This run uses the ASAP7 PDK with modified .lib files. The gates' delay, capacitance and power values were changed, so the results differ from those of the original ASAP7. The other PDK files (.lef, .gds, wire RC) are unchanged.

**src/rtl/shifter_if.sv**
```systemverilog
// Mode, serial/parallel data and register-contents bundle for the universal shift register.
// The master drives the controls and observes out. The slave owns the register and drives out.
interface shifter_if #(
  parameter int WIDTH = 8
);
  logic [1:0]       S;
  logic             IR;
  logic             IL;
  logic [WIDTH-1:0] In;
  logic [WIDTH-1:0] out;

  modport master (output S, output IR, output IL, output In, input out);
  modport slave  (input S, input IR, input IL, input In, output out);
endinterface

```
**src/rtl/shifter.sv**
```systemverilog
// 74x194-style universal shift register: hold, shift right, shift left, parallel load.
// The result appears on out after the same rising edge. There is no backpressure: one operation per clock.
module shifter #(
  parameter int WIDTH = 8
) (
  input  logic     clk,
  input  logic     reset,
  shifter_if.slave bus
);

  generate
    if (WIDTH < 2) begin : g_width_check
      $error("shifter: WIDTH must be >= 2");
    end
  endgenerate

  logic [WIDTH-1:0] q;

  // Bits shifted off the end are dropped, and the vacated bit takes the serial input for that direction.
  always_ff @(posedge clk or negedge reset) begin
    if (!reset) begin
      q <= '0;
    end else begin
      case (bus.S)
        2'b01:   q <= {bus.IR, q[WIDTH-1:1]};
        2'b10:   q <= {q[WIDTH-2:0], bus.IL};
        2'b11:   q <= bus.In;
        default: q <= q;
      endcase
    end
  end

  assign bus.out = q;

endmodule

```
**src/flat_wrapper.sv**
```systemverilog
// flat-port wrapper written by rule: the top's interface ports become plain ports
module shifter_flat 
#(
  parameter int WIDTH = 8
)
  (clk, reset, bus_S, bus_IR, bus_IL, bus_In, bus_out);
  shifter_if #(.WIDTH(WIDTH)) bus_i ();
  input  logic clk;
  input  logic reset;
  input wire logic [$bits(bus_i.S)-1:0] bus_S;
  input wire logic [$bits(bus_i.IR)-1:0] bus_IR;
  input wire logic [$bits(bus_i.IL)-1:0] bus_IL;
  input wire logic [$bits(bus_i.In)-1:0] bus_In;
  output wire logic [$bits(bus_i.out)-1:0] bus_out;
  assign bus_i.S = bus_S;
  assign bus_i.IR = bus_IR;
  assign bus_i.IL = bus_IL;
  assign bus_i.In = bus_In;
  assign bus_out = bus_i.out;
  shifter #(.WIDTH(WIDTH)) u_core (.clk(clk), .reset(reset), .bus(bus_i));
endmodule
```
**config.mk**
```make
export PLATFORM = asap7
export DESIGN_NAME = shifter_flat
export DESIGN_NICKNAME = d
export VERILOG_FILES = /design/src/rtl/shifter_if.sv /design/src/rtl/shifter.sv /design/src/flat_wrapper.sv
export SDC_FILE = /design/constraint.sdc
export NUM_CORES = 1
export LEC_CHECK = 0
export BC_NLDM_LIB_FILES = /design/modified/asap7sc7p5t_AO_RVT_FF_nldm_211120.lib /design/modified/asap7sc7p5t_INVBUF_RVT_FF_nldm_220122.lib /design/modified/asap7sc7p5t_OA_RVT_FF_nldm_211120.lib /design/modified/asap7sc7p5t_SIMPLE_RVT_FF_nldm_211120.lib /design/modified/asap7sc7p5t_SEQ_RVT_FF_nldm_220123.lib
export CORE_MARGIN = 1.5
export CORE_UTILIZATION = 30
export CORNER = BC
export DETAILED_ROUTE_END_ITERATION = 16
export DONT_BUFFER_PORTS = 1
export PLACE_DENSITY = 0.53
export SLEW_MARGIN = 20
export SYNTH_ARGS = -nofsm -noshare
export SYNTH_HDL_FRONTEND = slang
export SYNTH_SLANG_ARGS = --single-unit
```
**constraint.sdc**
```tcl
# times in ps, capacitances in fF
create_clock -name clk -period 80 [get_ports clk]
set_input_delay 16 -clock clk [delete_from_list [all_inputs] [get_ports clk]]
set_output_delay 16 -clock clk [all_outputs]
set_load 1 [all_outputs]
```
**asap7_excerpts/config.mk**
```make
# From asap7/config.mk (excerpt)
# The design's config.mk overrides what is set with ?=.
export DONT_USE_CELLS          = *x1p*_ASAP7* *xp*_ASAP7*
export DONT_USE_CELLS          += SDF* ICG*
export PLACE_DENSITY ?= 0.60
export MIN_ROUTING_LAYER       ?= M2
export MIN_CLK_ROUTING_LAYER   ?= M4
export MAX_ROUTING_LAYER       ?= M7
```
**asap7_excerpts/tech.lef**
```lef
# From asap7/lef/asap7_tech_1x_201209.lef (excerpt)
LAYER M2
  TYPE ROUTING ;
  DIRECTION HORIZONTAL ;
  WIDTH 0.018 ;
  PITCH 0.045 0.036 ;
END M2
LAYER M3
  TYPE ROUTING ;
  DIRECTION VERTICAL ;
  PITCH 0.036 ;
  WIDTH 0.018 ;
END M3
LAYER M4
  TYPE ROUTING ;
  DIRECTION HORIZONTAL ;
  PITCH 0.048 ;
  WIDTH 0.024 ;
END M4
LAYER M5
  TYPE ROUTING ;
  DIRECTION VERTICAL ;
  PITCH 0.048 ;
  WIDTH 0.024 ;
END M5
LAYER M6
  TYPE ROUTING ;
  DIRECTION HORIZONTAL ;
  PITCH 0.064 ;
  WIDTH 0.032 ;
END M6
LAYER M7
  TYPE ROUTING ;
  DIRECTION VERTICAL ;
  PITCH 0.064 ;
  WIDTH 0.032 ;
  TYPE ROUTING ;
  DIRECTION VERTICAL ;
END M7
# From asap7/lef/asap7sc7p5t_28_R_1x_220121a.lef (excerpt)
SITE asap7sc7p5t
  CLASS CORE ;
  SIZE 0.054 BY 0.270 ;
END asap7sc7p5t
```
**asap7_excerpts/setRC.tcl**
```tcl
# From asap7/setRC.tcl (excerpt)
# Resistance in kohm and capacitance in fF, per um of wire. Final timing uses extracted values instead.
set_layer_rc -layer M2 -resistance 4.62311E-02 -capacitance 1.84542E-01
set_layer_rc -layer M3 -resistance 3.63251E-02 -capacitance 1.53955E-01
set_layer_rc -layer M4 -resistance 2.03083E-02 -capacitance 1.89434E-01
set_layer_rc -layer M5 -resistance 1.93005E-02 -capacitance 1.71593E-01
set_layer_rc -layer M6 -resistance 1.18619E-02 -capacitance 1.76146E-01
set_layer_rc -layer M7 -resistance 1.25311E-02 -capacitance 1.47030E-01
set_wire_rc -signal -resistance 3.23151E-02 -capacitance 1.73323E-01
set_wire_rc -clock -resistance 5.13971E-02 -capacitance 1.44549E-01
```
**asap7_excerpts/modified/cells.lib**
```liberty
/* Modified .lib (not the original ASAP7 values) */
/* An excerpt, not the whole library; the values are the modified ones that the flow read. Cells:
   for some kinds of gate, the type with the most total area after synthesis of run 1. Some cells of
   the worst setup path after layout of run 1 are included. Some of that path's arcs have their
   delay table, with only the index points near the path's slews and loads. Where several tables fit
   an arc's edges, the slowest sets its delay; tables that set no delay on this path are left out.
   The other tables are samples, cut to their first index points. Units and nominal conditions, the
   same in each file, are given once. Everything else is left out. */
/* /design/modified/asap7sc7p5t_AO_RVT_FF_nldm_211120.lib (modified) */
library (asap7sc7p5t_AO_RVT_FF_nldm_211120) {
  delay_model : table_lookup;
  capacitive_load_unit (1,ff);
  leakage_power_unit : "1pW";
  time_unit : "1ps";
  voltage_unit : "1V";
  input_threshold_pct_fall : 50;
  input_threshold_pct_rise : 50;
  nom_voltage : 0.77;
  output_threshold_pct_fall : 50;
  output_threshold_pct_rise : 50;
  slew_lower_threshold_pct_fall : 10;
  slew_lower_threshold_pct_rise : 10;
  slew_upper_threshold_pct_fall : 90;
  slew_upper_threshold_pct_rise : 90;
  lu_table_template (delay_template_7x7_x1) {
    variable_1 : input_net_transition;
    variable_2 : total_output_net_capacitance;
  }
  cell (AOI21x1_ASAP7_75t_R) {
    area : 0.11664;
    leakage_power () {
      value : 50.0914;
    }
    pin (Y) {
      direction : output;
      function : "(!A1 * !B) + (!A2 * !B)";
      timing () {
        related_pin : "B";
        timing_sense : negative_unate;
        timing_type : combinational;
        when : "(A1 * !A2)";
        cell_rise (delay_template_7x7_x1) {
          index_1 ("5, 10");
          index_2 ("0.36, 0.72");
          values ( \
            "3.75188, 4.31732", \
            "4.58852, 5.15542" \
          );
        }
      }
    }
    pin (A1) {
      direction : input;
      capacitance : 1.27698;
    }
    pin (A2) {
      direction : input;
      capacitance : 1.12246;
    }
    pin (B) {
      direction : input;
      capacitance : 1.27887;
    }
  }
}
/* /design/modified/asap7sc7p5t_INVBUF_RVT_FF_nldm_220122.lib (modified) */
library (asap7sc7p5t_INVBUF_RVT_FF_nldm_211120) {
  lu_table_template (delay_template_7x7_x1) {
    variable_1 : input_net_transition;
    variable_2 : total_output_net_capacitance;
  }
  cell (BUFx3_ASAP7_75t_R) {
    area : 0.08748;
    leakage_power () {
      value : 54.7953;
    }
    pin (Y) {
      direction : output;
      function : "A";
      timing () {
        related_pin : "A";
        timing_sense : positive_unate;
        timing_type : combinational;
        cell_rise (delay_template_7x7_x1) {
          index_1 ("5, 10");
          index_2 ("1.44, 2.88");
          values ( \
            "8.69932, 9.95303", \
            "9.84585, 11.0832" \
          );
        }
      }
    }
    pin (A) {
      direction : input;
      capacitance : 0.589486;
    }
  }
  cell (INVx1_ASAP7_75t_R) {
    area : 0.04374;
    leakage_power () {
      value : 13.0465;
    }
    pin (Y) {
      direction : output;
      function : "!A";
      timing () {
        related_pin : "A";
        timing_sense : negative_unate;
        timing_type : combinational;
        cell_rise (delay_template_7x7_x1) {
          index_1 ("5, 10, 20");
          index_2 ("0.72, 1.44");
          values ( \
            "2.67699, 3.69488", \
            "3.4388, 4.56165", \
            "4.5169, 6.00839" \
          );
        }
      }
    }
    pin (A) {
      direction : input;
      capacitance : 0.615344;
    }
  }
}
/* /design/modified/asap7sc7p5t_OA_RVT_FF_nldm_211120.lib (modified) */
library (asap7sc7p5t_OA_RVT_FF_nldm_211120) {
  lu_table_template (delay_template_7x7_x1) {
    variable_1 : input_net_transition;
    variable_2 : total_output_net_capacitance;
  }
  power_lut_template (power_template_7x7_x1) {
    variable_1 : input_transition_time;
    variable_2 : total_output_net_capacitance;
  }
  cell (OA211x2_ASAP7_75t_R) {
    area : 0.11664;
    pin (Y) {
      direction : output;
      function : "(A1 * B * C) + (A2 * B * C)";
      timing () {
        related_pin : "B";
        timing_sense : positive_unate;
        timing_type : combinational;
        when : "(A1 * A2 * C)";
        cell_fall (delay_template_7x7_x1) {
          index_1 ("5, 10");
          index_2 ("1.44, 2.88");
          values ( \
            "21.991, 24.4668", \
            "23.3529, 25.8259" \
          );
        }
      }
    }
    pin (A1) {
      direction : input;
      capacitance : 0.411286;
    }
    pin (A2) {
      direction : input;
      capacitance : 0.433518;
    }
    pin (B) {
      direction : input;
      capacitance : 0.332133;
    }
    pin (C) {
      direction : input;
      capacitance : 0.339918;
    }
  }
  cell (OA21x2_ASAP7_75t_R) {
    area : 0.10206;
    leakage_power () {
      value : 52.0929;
    }
    pin (Y) {
      direction : output;
      function : "(A1 * B) + (A2 * B)";
      internal_power () {
        related_pin : "B";
        when : "(!A1 * A2)";
        rise_power (power_template_7x7_x1) {
          index_1 ("5, 10, 20");
          index_2 ("1.44, 2.88, 5.76");
          values ( \
            "0.181302, 0.189692, 0.199042", \
            "0.176375, 0.184209, 0.194055", \
            "0.172404, 0.17801, 0.181463" \
          );
        }
      }
    }
    pin (A1) {
      direction : input;
      capacitance : 0.469951;
    }
    pin (A2) {
      direction : input;
      capacitance : 0.492852;
    }
    pin (B) {
      direction : input;
      capacitance : 0.483604;
    }
  }
}
/* /design/modified/asap7sc7p5t_SIMPLE_RVT_FF_nldm_211120.lib (modified) */
library (asap7sc7p5t_SIMPLE_RVT_FF_nldm_250407) {
  lu_table_template (delay_template_7x7) {
    variable_1 : input_net_transition;
    variable_2 : total_output_net_capacitance;
  }
  power_lut_template (power_template_7x7) {
    variable_1 : input_transition_time;
    variable_2 : total_output_net_capacitance;
  }
  cell (AND2x2_ASAP7_75t_R) {
    area : 0.08748;
    cell_leakage_power : 56.6615;
    leakage_power () {
      value : 56.6615;
    }
    pin (Y) {
      direction : output;
      function : "(A * B)";
      timing () {
        related_pin : "A";
        timing_sense : positive_unate;
        timing_type : combinational;
        cell_rise (delay_template_7x7) {
          index_1 ("5, 10, 20");
          index_2 ("1.44, 2.88, 5.76");
          values ( \
            "8.20949, 9.6152, 12.0401", \
            "8.75745, 10.1618, 12.5835", \
            "9.73538, 11.1472, 13.576" \
          );
        }
      }
    }
    pin (A) {
      direction : input;
      capacitance : 0.537251;
    }
    pin (B) {
      direction : input;
      capacitance : 0.54816;
    }
  }
  cell (NAND2x1_ASAP7_75t_R) {
    area : 0.08748;
    cell_leakage_power : 45.2741;
    leakage_power () {
      value : 45.2741;
    }
    pin (Y) {
      direction : output;
      function : "(!A) + (!B)";
      timing () {
        related_pin : "A";
        timing_sense : negative_unate;
        timing_type : combinational;
        cell_rise (delay_template_7x7) {
          index_1 ("5, 10, 20");
          index_2 ("0.72, 1.44");
          values ( \
            "4.49787, 5.65918", \
            "5.44851, 6.61676", \
            "7.13069, 8.52072" \
          );
        }
      }
    }
    pin (A) {
      direction : input;
      capacitance : 1.01424;
    }
    pin (B) {
      direction : input;
      capacitance : 1.01572;
    }
  }
  cell (NOR2x1_ASAP7_75t_R) {
    area : 0.08748;
    cell_leakage_power : 22.019;
    leakage_power () {
      value : 22.019;
    }
    pin (Y) {
      direction : output;
      function : "(!A * !B)";
      timing () {
        related_pin : "A";
        timing_sense : negative_unate;
        timing_type : combinational;
        cell_rise (delay_template_7x7) {
          index_1 ("5, 10");
          index_2 ("0.72, 1.44");
          values ( \
            "4.39324, 5.61638", \
            "5.18236, 6.44454" \
          );
        }
      }
      internal_power () {
        related_pin : "B";
        rise_power (power_template_7x7) {
          index_1 ("5, 10, 20");
          index_2 ("0.72, 1.44");
          values ( \
            "0.611916, 0.626057", \
            "0.596193, 0.607921", \
            "0.593415, 0.599365" \
          );
        }
      }
    }
    pin (A) {
      direction : input;
      capacitance : 0.958707;
    }
    pin (B) {
      direction : input;
      capacitance : 0.971687;
    }
  }
  cell (OR2x2_ASAP7_75t_R) {
    area : 0.08748;
    pin (Y) {
      direction : output;
      function : "(A) + (B)";
      timing () {
        related_pin : "A";
        timing_sense : positive_unate;
        timing_type : combinational;
        cell_fall (delay_template_7x7) {
          index_1 ("10, 20, 40");
          index_2 ("1.44, 2.88, 5.76");
          values ( \
            "10.6837, 12.1567, 14.6172", \
            "12.0246, 13.4983, 15.956", \
            "14.0885, 15.6113, 18.1361" \
          );
        }
      }
    }
    pin (A) {
      direction : input;
      capacitance : 0.522448;
    }
    pin (B) {
      direction : input;
      capacitance : 0.520558;
    }
  }
  cell (OR3x1_ASAP7_75t_R) {
    area : 0.08748;
    cell_leakage_power : 34.2191;
    leakage_power () {
      value : 34.2191;
    }
    pin (Y) {
      direction : output;
      function : "(A) + (B) + (C)";
    }
    pin (A) {
      direction : input;
      capacitance : 0.594862;
    }
    pin (B) {
      direction : input;
      capacitance : 0.558;
    }
    pin (C) {
      direction : input;
      capacitance : 0.588104;
    }
  }
  cell (TIEHIx1_ASAP7_75t_R) {
    area : 0.04374;
    cell_leakage_power : 0.441071;
    leakage_power () {
      value : 0.441071;
    }
    pin (H) {
      direction : output;
      function : "1";
    }
  }
}
/* /design/modified/asap7sc7p5t_SEQ_RVT_FF_nldm_220123.lib (modified) */
library (asap7sc7p5t_SEQ_RVT_FF_nldm_220123) {
  lu_table_template (delay_template_7x7) {
    variable_1 : input_net_transition;
    variable_2 : total_output_net_capacitance;
  }
  power_lut_template (passive_power_template_7x1) {
    variable_1 : input_transition_time;
  }
  cell (DFFASRHQNx1_ASAP7_75t_R) {
    area : 0.37908;
    leakage_power () {
      value : 93.4288;
    }
    pin (QN) {
      direction : output;
      function : "IQN";
      timing () {
        related_pin : "CLK";
        timing_sense : non_unate;
        timing_type : rising_edge;
        cell_fall (delay_template_7x7) {
          index_1 ("5, 10");
          index_2 ("0.72, 1.44");
          values ( \
            "27.0266, 29.9261", \
            "28.1604, 31.0636" \
          );
        }
      }
    }
    pin (CLK) {
      direction : input;
      capacitance : 0.49812;
      internal_power () {
        when : "(!D * !RESETN * !SETN * !QN)";
        rise_power (passive_power_template_7x1) {
          index_1 ("5, 10, 20");
          values ( \
            "0.264255, 0.260431, 0.256728" \
          );
        }
      }
    }
    pin (D) {
      direction : input;
      capacitance : 0.617195;
    }
    pin (RESETN) {
      direction : input;
      capacitance : 0.79488;
    }
    pin (SETN) {
      direction : input;
      capacitance : 1.15282;
    }
    ff (IQN,IQNN) {
      clear : "!SETN";
      clocked_on : "CLK";
      next_state : "!D";
      preset : "!RESETN";
    }
  }
}
```
Results with the modified .lib:
# Cells and area after synthesis of run 1, for the excerpt's cell types
[synth_cell_usage]
columns = ["cell", "n", "total_area_um2"]
rows = [
  ["DFFASRHQNx1", 8, 3.033],
  ["NOR2x1", 7, 0.612],
  ["OA21x2", 5, 0.510],
  ["INVx1", 11, 0.481],
  ["AOI21x1", 4, 0.467],
  ["OA211x2", 4, 0.467],
  ["AND2x2", 5, 0.437],
  ["OR3x1", 5, 0.437],
  ["BUFx3", 2, 0.175],
  ["NAND2x1", 2, 0.175],
  ["OR2x2", 1, 0.087],
  ["TIEHIx1", 1, 0.044],
  ["other types (3)", 7, 0.656],
  ["all cells", 62, 7.582],
]

# Worst setup path after layout of run 1, arc by arc
# With extracted wires. A load is pins plus wire; the timer also models wire resistance, so a delay can differ from the table's value at that load.
[layout_path_start]
kind = "reg2reg"
launch_clock_arrival_ps = 20.0
[layout_path_arcs]
columns = ["cell", "arc", "edge_in_out", "wire_delay_in_ps", "in_slew_ps", "load_fF", "arc_delay_ps"]
rows = [
  ["DFFASRHQNx1", "CLK->QN", "rise->fall", 0.0, 8.5, 1.25, 30.0],
  ["OR2x2", "A->Y", "fall->fall", 0.1, 13.1, 0.84, 10.5],
  ["OA211x2", "B->Y", "fall->fall", 0.0, 3.9, 1.31, 21.4],
  ["AOI21x1", "B->Y", "fall->rise", 0.1, 9.2, 0.70, 5.0],
]
[layout_path_end]
t_arrival_ps = 87.1
required_time_ps = 90.5
path_slack_ps = 3.4

Results with the modified .lib:
==> results of run 1 <==
-- kinds of logic (layout without fill, tap and decap cells) --
kind of cell	count (synthesis)	in the layout	share of synthesized area, %
buffers and inverters	15	22	11.5
flip-flops	8	8	40.0
AO/OA/AOI/OAI	18	18	24.8
other	1	8	0.577
AND/OR/NAND/NOR	20	20	23.1
-- metrics by stage --
step / power [mW] / hold slack [ps] / worst slack (ps) / instance area (um2)
floorplan: 0.230 / 3.49 / 5.17 / 7.89
global placement: 0.226 / 3.81 / 4.56 / 8.62
detailed placement: 0.227 / 3.80 / 4.21 / 8.62
CTS: 0.338 / 0.238 / 3.21 / 9.20
global route: 0.354 / 1.76 / 1.19 / 9.35
finish: 0.337 / 3.00 / 3.44 / 9.35
-- per-layer routing --
layer	vias up	track usage, %	routed length (um)
M7	-	0	0
M6	0	0	0
M5	0	1.89	14
M4	18	2.29	17
M3	36	6.13	76
M2	305	5.80	62
M1	217	-	-
-- where the power goes --
group          switching [mW]  internal [mW]  total [mW]
Sequential             0.0127          0.120       0.132
Combinational          0.0505         0.0546       0.105
Clock                  0.0510         0.0491       0.100
-- layout make-up --
class | instances | area (um2)
repair buffers | 7 | 0.510
well taps | 36 | 1.05
fillers | 139 | 14.8
flip-flops and latches | 8 | 3.03
multi-input cells | 38 | 3.63
clock buffers | 3 | 0.219
tie cells | 8 | 0.350
inverters | 12 | 0.554
-- critical path: cells and delay by family (launching register included) --
| family | cells | cell delay (ps) |
|---|---|---|
| AND/OR/NAND/NOR | 1 | 10 |
| AO/OA/AOI/OAI | 2 | 26 |
| flip-flops | 1 | 30 |
-- cells in the final DEF (no fill, tap or decap) --
cell type	count
AOI21x1	4
NOR2x1	7
OR3x1	5
NAND2x1	2
BUFx2	10
OA21x2	5
DFFASRHQNx1	8
OR2x2	1
OA211x2	4
AND2x2	5
TIEHIx1	8
AO21x1	5
INVx1	11
INVx3	1
-- timing repair --
item,in CTS,in global routing
setup endpoints to repair,0,0
hold buffers,5,2
setup buffers,0,0
hold endpoints to repair,10,3
-- final timing paths --
kind / from / cells after the start / end
max: u_core.bus.out[0] / 3 / u_core.bus.out[1]
min: reset / 2 / u_core.bus.out[6]
max reg2reg: u_core.bus.out[0] / 3 / u_core.bus.out[1]
min reg2reg: u_core.bus.out[2] / 3 / u_core.bus.out[1]
max in group asynchronous: reset / 2 / u_core.bus.out[7]
min in group clk: bus_In[7] / 3 / u_core.bus.out[7]
==> flow_results.org, run 1 <==
** Synthesis
- In the post-synthesis netlist, the cell with the most instances is INVx1.
- Synthesis inferred 8 register bits.
- Share of the synthesized area in the top cell type :: between 30% and 40%
- The most used flip-flop cell after synthesis is DFFASRHQNx1.
- Warnings from Yosys :: 1
- Sequential-to-total area share from yosys stat :: between 30% and 40%
- Synthesized cell area :: ~7.6 um2
- Netlist cell types :: 15
- Mean cell area of the mapped netlist :: between 0.1 and 0.15 um2
- Fraction of synthesis flops using an asynchronous set or reset pin :: 100%
- By count the netlist is led by INVx1, DFFASRHQNx1, NOR2x1.
- The biggest area contributor in the post-synthesis netlist is DFFASRHQNx1.
- Synth Instances :: slightly above 60
- By area the synthesized netlist is led by DFFASRHQNx1, NOR2x1, OA21x2, INVx1, AOI21x1.

** STA
- At the pin with the least slew margin, the transition time is about 21 ps.
- The max-slew violation count was 0.
- Setup repair after global routing left no endpoint under its margin.
- Min Clock Period, post-route :: 76.6 ps
- Number of endpoints with negative hold slack in the final report :: 0
- Number of setup violations in the final report :: 0
- For the final routed database, the setup TNS stands at 0 ps.
- Of the available clock period, the critical path in the final layout requires 95.7%.
- Worst rel slew slack :: between 90 and 100%
- For this run, the top clock speed supported by timing is ~13000 MHz.
- Worst setup skew after layout :: 0.929 ps

** Clock network
- CTS max path bufs :: 2
- TritonCTS created 3 clock buffers.
- TritonCTS built the clock tree.
- CTS sink cnt :: 8
- Number of resized instances in the post-cts repair step :: 0
- Root Buffer :: BUFx2
- After clock tree synthesis, the clock-pin slew on the worst setup and hold paths is 9 ps.
- Depth of the CTS H-tree :: 1
- Latest clock arrival within the worst-skew pair :: approximately 20 ps

** Place
- Count of placed standard cells including taps :: approximately 100
- Count of buffers from port buffering :: 0
- Gp weighted congestion :: ~0.49
- The wire-length estimate of the detail-placed layout is around 130 um.

** Cells and area
- Compared with the post-synthesis result, the final layout area differs by 23.3%.
- Cells with a size suffix above 1 make up between 30% and 40% of the layout.
- Number of antenna cells inserted :: 0
- Final Core Density :: roughly two fifths
- Final #Nets :: 92
- Largest register FFs :: 8
- Final cell count without fillers :: between 100 and 150

** Critical path
- Traced cell by cell, the critical path runs through OR2x2, OA211x2, AOI21x1.
- Critical Path End Type :: flip-flop
- Largest fanout on the critical path :: 2
- For this design, the slowest cell found on the critical path is DFFASRHQNx1.
- Critical Path Source Type :: flip-flop
- Required time of the worst setup path :: about 91 ps
- The setup path with the least slack is of type flip-flop to flip-flop.
- Peak per-stage delay on the critical path :: 30 ps
- Crit path DAT :: 87 ps
- R2r setup slk :: 3 ps

** Power
- PwrDens :: roughly 36000 nW/um2
- Standby leakage power :: around 2.1 nW
- IR analysis of the VDD net gives a maximum drop of about 10 mV.

** Detailed routing
- In the routed design, unresolved DRC markers number 0.
- Via/cell ratio :: ~5
- Once detail routing completed, the nets flagged for antenna violations numbered 0.
- After the first detailed-routing iteration, the DRC count stood at 18.
- The final layout contains routed wiring with a total length of between 150 and 200 um.
- The routed layout has around 580 vias.
- For this run, the detailed router's first-pass iteration total came to 3.
- Routed length per placed instance :: between 1.5 and 2 um

** Job
- Across the run, the number of max-cap violations was 0.

** Floorplan
- The total area inside the core boundary comes to ~24 um2.
- Std cell rows :: 18
- The floorplan step defined a die boundary enclosing 64.4 um2.
- Vertical extent of the die :: ~8 um
- Once the floorplan was initialized, standard cells occupied 31.4% of the core.
- 22 I/O pins were placed.
- Chip width :: 8.03 um

** Hold path
- The min-delay analysis places its worst path in the category primary input to asynchronous set/reset pin.

** Global routing
- All-layer global routing usage :: under 10%
- The first global-routing pass estimated approximately 260 um of wire.
- Entering global routing, the biggest net connects 24 pins.
- The number of global-route vias before repair came to roughly 550.
- Gr ovfl total :: 0

** Outcome
- The flow ran to the end, and the final reports show no timing, DRC or antenna violations.
(Power assumes the default switching activity.)
==> inputs of run 2 (changes only) <==
--- a/config.mk
+++ b/config.mk
@@ -6,6 +6,7 @@
 export NUM_CORES = 1
 export LEC_CHECK = 0
 export BC_NLDM_LIB_FILES = /design/modified/asap7sc7p5t_AO_RVT_FF_nldm_211120.lib /design/modified/asap7sc7p5t_INVBUF_RVT_FF_nldm_220122.lib /design/modified/asap7sc7p5t_OA_RVT_FF_nldm_211120.lib /design/modified/asap7sc7p5t_SIMPLE_RVT_FF_nldm_211120.lib /design/modified/asap7sc7p5t_SEQ_RVT_FF_nldm_220123.lib
+export CORE_ASPECT_RATIO = 0.7
 export CORE_MARGIN = 1.5
 export CORE_UTILIZATION = 30
 export CORNER = BC
Results with the modified .lib:
==> flow_results.org, run 2 (same netlist as run 1, synthesis figures left out) <==
** Detailed routing
- Using the TritonRoute via totals, the vias-per-cell ratio works out to 5.34.
- After the first detailed-routing iteration, the DRC count stood at 11.
- In the routed design, unresolved DRC markers number 0.
- Across all layers, the routed design uses 566 vias.
- The first detailed-routing pass took 2 iterations.
- In this run the remaining antenna-violating nets after routing total 0.
- Routed WL :: ~170 um
- Routed length per placed instance :: ~1.6 um

** Place
- The wire-length estimate of the detail-placed layout is roughly 130 um.
- Routability-driven placement finished with a final weighted congestion of 0.482.
- Count of buffers from port buffering :: 0

** Critical path
- The worst register-to-register path begins at u_core.bus.out[0].
- Tracing the worst setup path back leads to its startpoint at u_core.bus.out[0].
- Data on the critical path is required at its endpoint by between 80 and 90 ps.
- Across all register-to-register paths, the minimum setup slack is between 2 and 2.5 ps.
- Data arrives at the worst endpoint at between 80 and 90 ps.
- STA classifies the critical path startpoint as a flip-flop.
- For the worst flop-to-flop path, the logic depth is 3.
- Crit Path Class :: flip-flop to flip-flop
- Critical Path End Type :: flip-flop
- Largest fanout on the critical path :: 2

** Cells and area
- Leading cell type in the layout, fill and taps excluded :: INVx1
- Cells with a size suffix above 1 make up 34.2% of the layout.
- Final Core Density :: 37.8%
- Largest register FFs :: 8
- From synthesis to final layout, the design area changed by 21.0%.
- In the layout the commonest cells are INVx1, BUFx2, DFFASRHQNx1, TIEHIx1, NOR2x1.
- Final #Nets :: 92
- The number of antenna diodes in the final layout is 0.
- Number of fillers in the final layout :: 138

** STA
- Total Neg Setup Slack :: 0 ps
- Worst setup skew after layout :: 0.950 ps
- Share of the cycle needed by the critical path after routing :: 97.1%
- Worst rel slew slack :: between 90 and 100%
- The number of failing hold endpoints at the final stage came to 0.
- Setup violations remaining at the end of the flow were counted as 0.
- Setup repair after global routing left no endpoint under its margin.
- Highest achievable clock rate :: 12900 MHz
- Min Clock Period, post-route :: 77.7 ps
- The max-slew violation count came to 0.
- For the pin with the worst max-slew slack, the measured transition is 20.5 ps.

** Hold path
- The path class of the tightest hold or removal check is primary input to flip-flop.
- The worst hold path begins at bus_In[7].
- The worst hold path was traced through 3 stages.

** Clock network
- CTS max path bufs :: 2
- Number of buffers inserted during clock tree synthesis :: 3
- Depth of the CTS H-tree :: 1
- Cts hold-fix bufs :: 5
- TritonCTS clock tree :: built
- Clock-pin slew was measured on the worst setup and hold paths at 8 ps.
- Root Buffer :: BUFx2
- The later pin in the worst-skew pair is clocked with a latency of slightly below 20 ps.
- Number of resized instances in the post-cts repair step :: 0
- CTS saw 8 sinks.
- # Post-CTS Setup Buffers :: 0

** Floorplan
- The die is 7.21 um tall.
- Starting density of the core :: 31.2%
- The floorplan has 15 rows.
- Floorplan Core Area :: about 24 um2
- The die covers between 60 and 70 um2.
- Chip width :: around 9.0 um
- IO Count :: 22

** Power
- Dividing total power by cell area gives a power density of 36400 nW/um2.
- Across the VDD grid, the largest voltage drop is approximately 6 mV.
- In this run the static leakage power is just over 2 nW.
- Overall power of the completed layout :: between 0.3 and 0.4 mW

** Job
- Max-cap violations in this run came to 0.

** Global routing
- All-layer global routing usage :: between 3 and 4%
- Largest net degree at the start of global routing :: 24
- The first global-routing pass estimated ~260 um of wire.
- Via count of the first global-routing pass :: roughly 520
- Global routing finished with a remaining overflow of 0.

** Outcome
- Run status :: finished clean
## run 2: final timing paths
kind / end
max in group asynchronous: u_core.bus.out[1]
min reg2reg: u_core.bus.out[1]
min: u_core.bus.out[7]
max: u_core.bus.out[1]
max reg2reg: u_core.bus.out[1]
min in group asynchronous: u_core.bus.out[6]
## run 2: power by group
part	total, mW	internal (mW)	leakage, nW	switching [mW]
logic	0.105	0.0546	1.55	0.0505
clock network	0.0973	0.0489	0.0548	0.0484
registers	0.132	0.120	0.471	0.0122
total	0.334	0.223	2.08	0.111
## run 2: critical path, cell delays in order, from the launching register on
cell and delay [ps]:
DFFASRHQNx1 30, OR2x2 11, OA211x2 22, AOI21x1 5
## run 2: layout make-up
cell class | count | area [um2] | area share (%)
clock buffer | 3 | 0.219 | 2.38
inverter | 12 | 0.554 | 6.04
multi-input combinational | 38 | 3.63 | 39.6
sequential | 8 | 3.03 | 33.1
tap | 30 | 0.875 | 9.54
tie | 8 | 0.350 | 3.82
timing repair buffer | 7 | 0.510 | 5.56
## run 2: layer usage
layer / routed length, um / track usage (%) / vias to the layer above
M1: - / - / 217
M2: 70 / 7.79 / 292
M3: 63 / 5.23 / 44
M4: 28 / 3.17 / 13
M5: 10 / 1.09 / 0
M6: 0 / 0 / 0
M7: 0 / 0 / -
## run 2: stage by stage
step                hold WS (ps)  cell area [um2]  std cells  setup slack, ps
floorplan                   3.49             7.89         69             5.17
global placement            3.86             8.44         96             4.77
detailed placement          3.88             8.44         96             3.96
CTS                        0.350             9.03        104             2.93
global route                2.38             9.17        106             1.26
finish                      3.35             9.17        106             2.30
==> inputs of run 3 (changes only) <==
==> constraint.sdc (replaced) <==
# times in ps, capacitances in fF
create_clock -name clk -period 80 [get_ports clk]
set_input_delay 4 -clock clk [delete_from_list [all_inputs] [get_ports clk]]
set_output_delay 4 -clock clk [all_outputs]
set_load 1 [all_outputs]
Results with the modified .lib:
==> flow_results.org, run 3 (same netlist as run 1, synthesis figures left out) <==
** Clock network
- Root Buffer :: BUFx2
- Clock slew seen by the registers of the worst setup and hold paths :: ~8.4 ps
- The clock reaches the later pin of the worst-skew pair after about 20 ps.
- TritonCTS built the clock tree.
- The longest clock path from root to sink contains 2 buffers.
- CTS built an H-tree with a depth of 1.
- Number of buffers inserted during clock tree synthesis :: 3
- The clock drives 8 sinks.

** Cells and area
- Leading cell type in the layout, fill and taps excluded :: BUFx2
- 0 antenna diodes ended up in the layout.
- The finished cells cover a little under 10 um2.
- For this run, the post-layout net count is a little under 100.
- Compared with the post-synthesis result, the final layout area differs by 27.7%.
- Area of combinational cells with multiple inputs :: 3.63 um2
- After filler insertion, the fill cell instance count of the layout stands at 130.
- The top cell types in the final layout, fill and taps aside, are BUFx2, INVx1, DFFASRHQNx1, TIEHIx1, NOR2x1.
- Cells fill about two fifths of the core in the end.
- Area taken by flip-flops and latches :: 3.03 um2
- The register with the most flip-flops in the layout has 8 of them.
- Share of final-layout standard cells stronger than drive strength 1 :: around 40%

** STA
- At the pin with the least slew margin, the transition time is 40.9 ps.
- Worst rel slew slack :: 87.2%
- The max-slew violation count came to 0.
- Worst hold-check slack :: about 1.9 ps
- Derived from the worst setup path, the maximum achievable clock frequency is about 13000 MHz.
- Between clock sinks in the finished design, the worst skew comes to between 0.9 and 1 ps.
- For the final routed database, the setup TNS stands at 0 ps.
- The final critical path takes up a little over nine tenths of the cycle.
- Min Clock Period, post-route :: approximately 77 ps
- The number of failing hold endpoints at the final stage came to 0.
- Setup repair after global routing left no endpoint under its margin.
- Number of setup violations in the final report :: 0

** Critical path
- Critical Path Source Type :: flip-flop
- Required time of the worst setup path :: 90 ps
- The setup path with the least slack is of type flip-flop to flip-flop.
- The number of buffers and inverters on the critical path is 0.
- Largest fanout on the critical path :: 2
- On the worst path, the slowest cell contributes a delay of between 20 and 30 ps.
- Cell-by-cell trace of the critical path :: OR2x2, OA211x2, AOI21x1
- STA classifies the critical path endpoint as a flip-flop.
- Worst-path cell with the longest stage delay :: DFFASRHQNx1
- Among cell families on the critical path, the largest total delay comes from flip-flops.
- STA puts the critical path data arrival time at approximately 87 ps.

** Hold path
- Worst Hold Class :: primary input to flip-flop

** Global routing
- Via count of the first global-routing pass :: roughly 540
- Gr ovfl total :: 0
- The first global-routing pass estimated 273 um of wire.
- Largest net degree at the start of global routing :: 16
- All-layer global routing usage :: 3.62%

** Detailed routing
- Using the TritonRoute via totals, the vias-per-cell ratio works out to 5.24.
- Dividing the detail-routed wire length by the instance count gives ~1.6 um.
- The first routing iteration left 16 violations.
- Pre-Repair DR Iteration Count :: 2
- After detailed routing, the number of remaining DRC violations is 0.
- Detailed-route via count :: 592
- Routed WL :: roughly 180 um
- Routed Antenna Nets :: 0

** Place
- In this run the cell area measured after placement is between 8 and 9 um2.
- Once detailed placement completed, the half-perimeter wirelength came to 125 um.
- Buffers placed on the I/O ports in this run total 0.
- Routability-driven placement finished with a final weighted congestion of 0.482.

** Floorplan
- IO Count :: 22
- Die area :: between 60 and 70 um2
- After floorplanning, the core was sized to cover around 24 um2.
- Vertical extent of the die :: about 7.2 um
- From left edge to right edge, the die measures between 9 and 10 um.
- The initialized floorplan defines 15 standard-cell rows.
- For this configuration, the core starts out at a cell density of 31.2%.

** Power
- Of the total power, the clock network draws ~28%.
- Summed over all nets, the switching power comes to 0.119 mW.
- Net switching is 34.2% of the power.
- Proportion of power drawn by flip-flops and latches :: between 30 and 40%
- Portion of total power attributed to combinational logic :: 34.1%
- Overall power of the completed layout :: between 0.3 and 0.4 mW
- Summed over all cells, the static leakage comes to around 2.2 nW.
- Internal portion of total power :: 0.229 mW
- Dividing total power by cell area gives a power density of approximately 36000 nW/um2.
- Peak VDD IR :: 5.99 mV

** Outcome
- The run finished with clean final reports.

** Job
- Max-Cap Viols :: 0
run 3: final cells by class:
type                            instances  area share [%]
Multi-Input combinational cell         38            37.5
Sequential cell                         8            31.3
Timing Repair Buffer                   14            10.5
Tap cell                               30            9.04
Inverter                               12            5.72
Tie cell                                8            3.61
Clock buffer                            3            2.26
run 3: worst paths after layout:
path | from | endpoint | slack [ps] | cells after the start
hold reg to reg | u_core.bus.out[2] | u_core.bus.out[1] | 35 | 3
max in group asynchronous | reset | u_core.bus.out[2] | 64 | 4
hold / removal | bus_In[3] | u_core.bus.out[3] | 2 | 3
setup / recovery | u_core.bus.out[0] | u_core.bus.out[1] | 3 | 3
setup reg to reg | u_core.bus.out[0] | u_core.bus.out[1] | 3 | 3
min in group asynchronous | reset | u_core.bus.out[3] | 8 | 4
run 3: worst reg2reg max path: cells and delay by family (launching register included):
family / cells / stage delay, ps
simple gates: 1 / 11
compound gates: 2 / 27
flops: 1 / 30
run 3: what timing repair did:
action / CTS / global route
resized for setup: 0 / 0
endpoints found under the hold margin: 16 / 1
hold buffers: 13 / 1
setup buffers: 0 / 0
run 3: power groups by stage:
stage	sequential, mW	combinational (mW)	clock (mW)
after floorplan	0.132	0.0978	0
after global routing	0.133	0.126	0.107
after CTS	0.132	0.119	0.0992
after global placement	0.133	0.0928	0
final	0.132	0.119	0.0973
after detailed placement	0.133	0.0926	0
run 3: per-stage QoR:
step | instances | setup WS [ps]
after floorplan | 69 | 5.17
after global placement | 96 | 4.77
after detailed placement | 96 | 3.96
after CTS | 112 | 2.92
after global routing | 113 | 1.26
final | 113 | 2.75
run 3: metal layers:
layer	wire length, um	vias to the layer above	track usage, %
M1	-	231	-
M2	76	317	7.96
M3	68	31	5.78
M4	23	13	3.17
M5	10	0	1.09
M6	0	0	0
M7	0	-	0
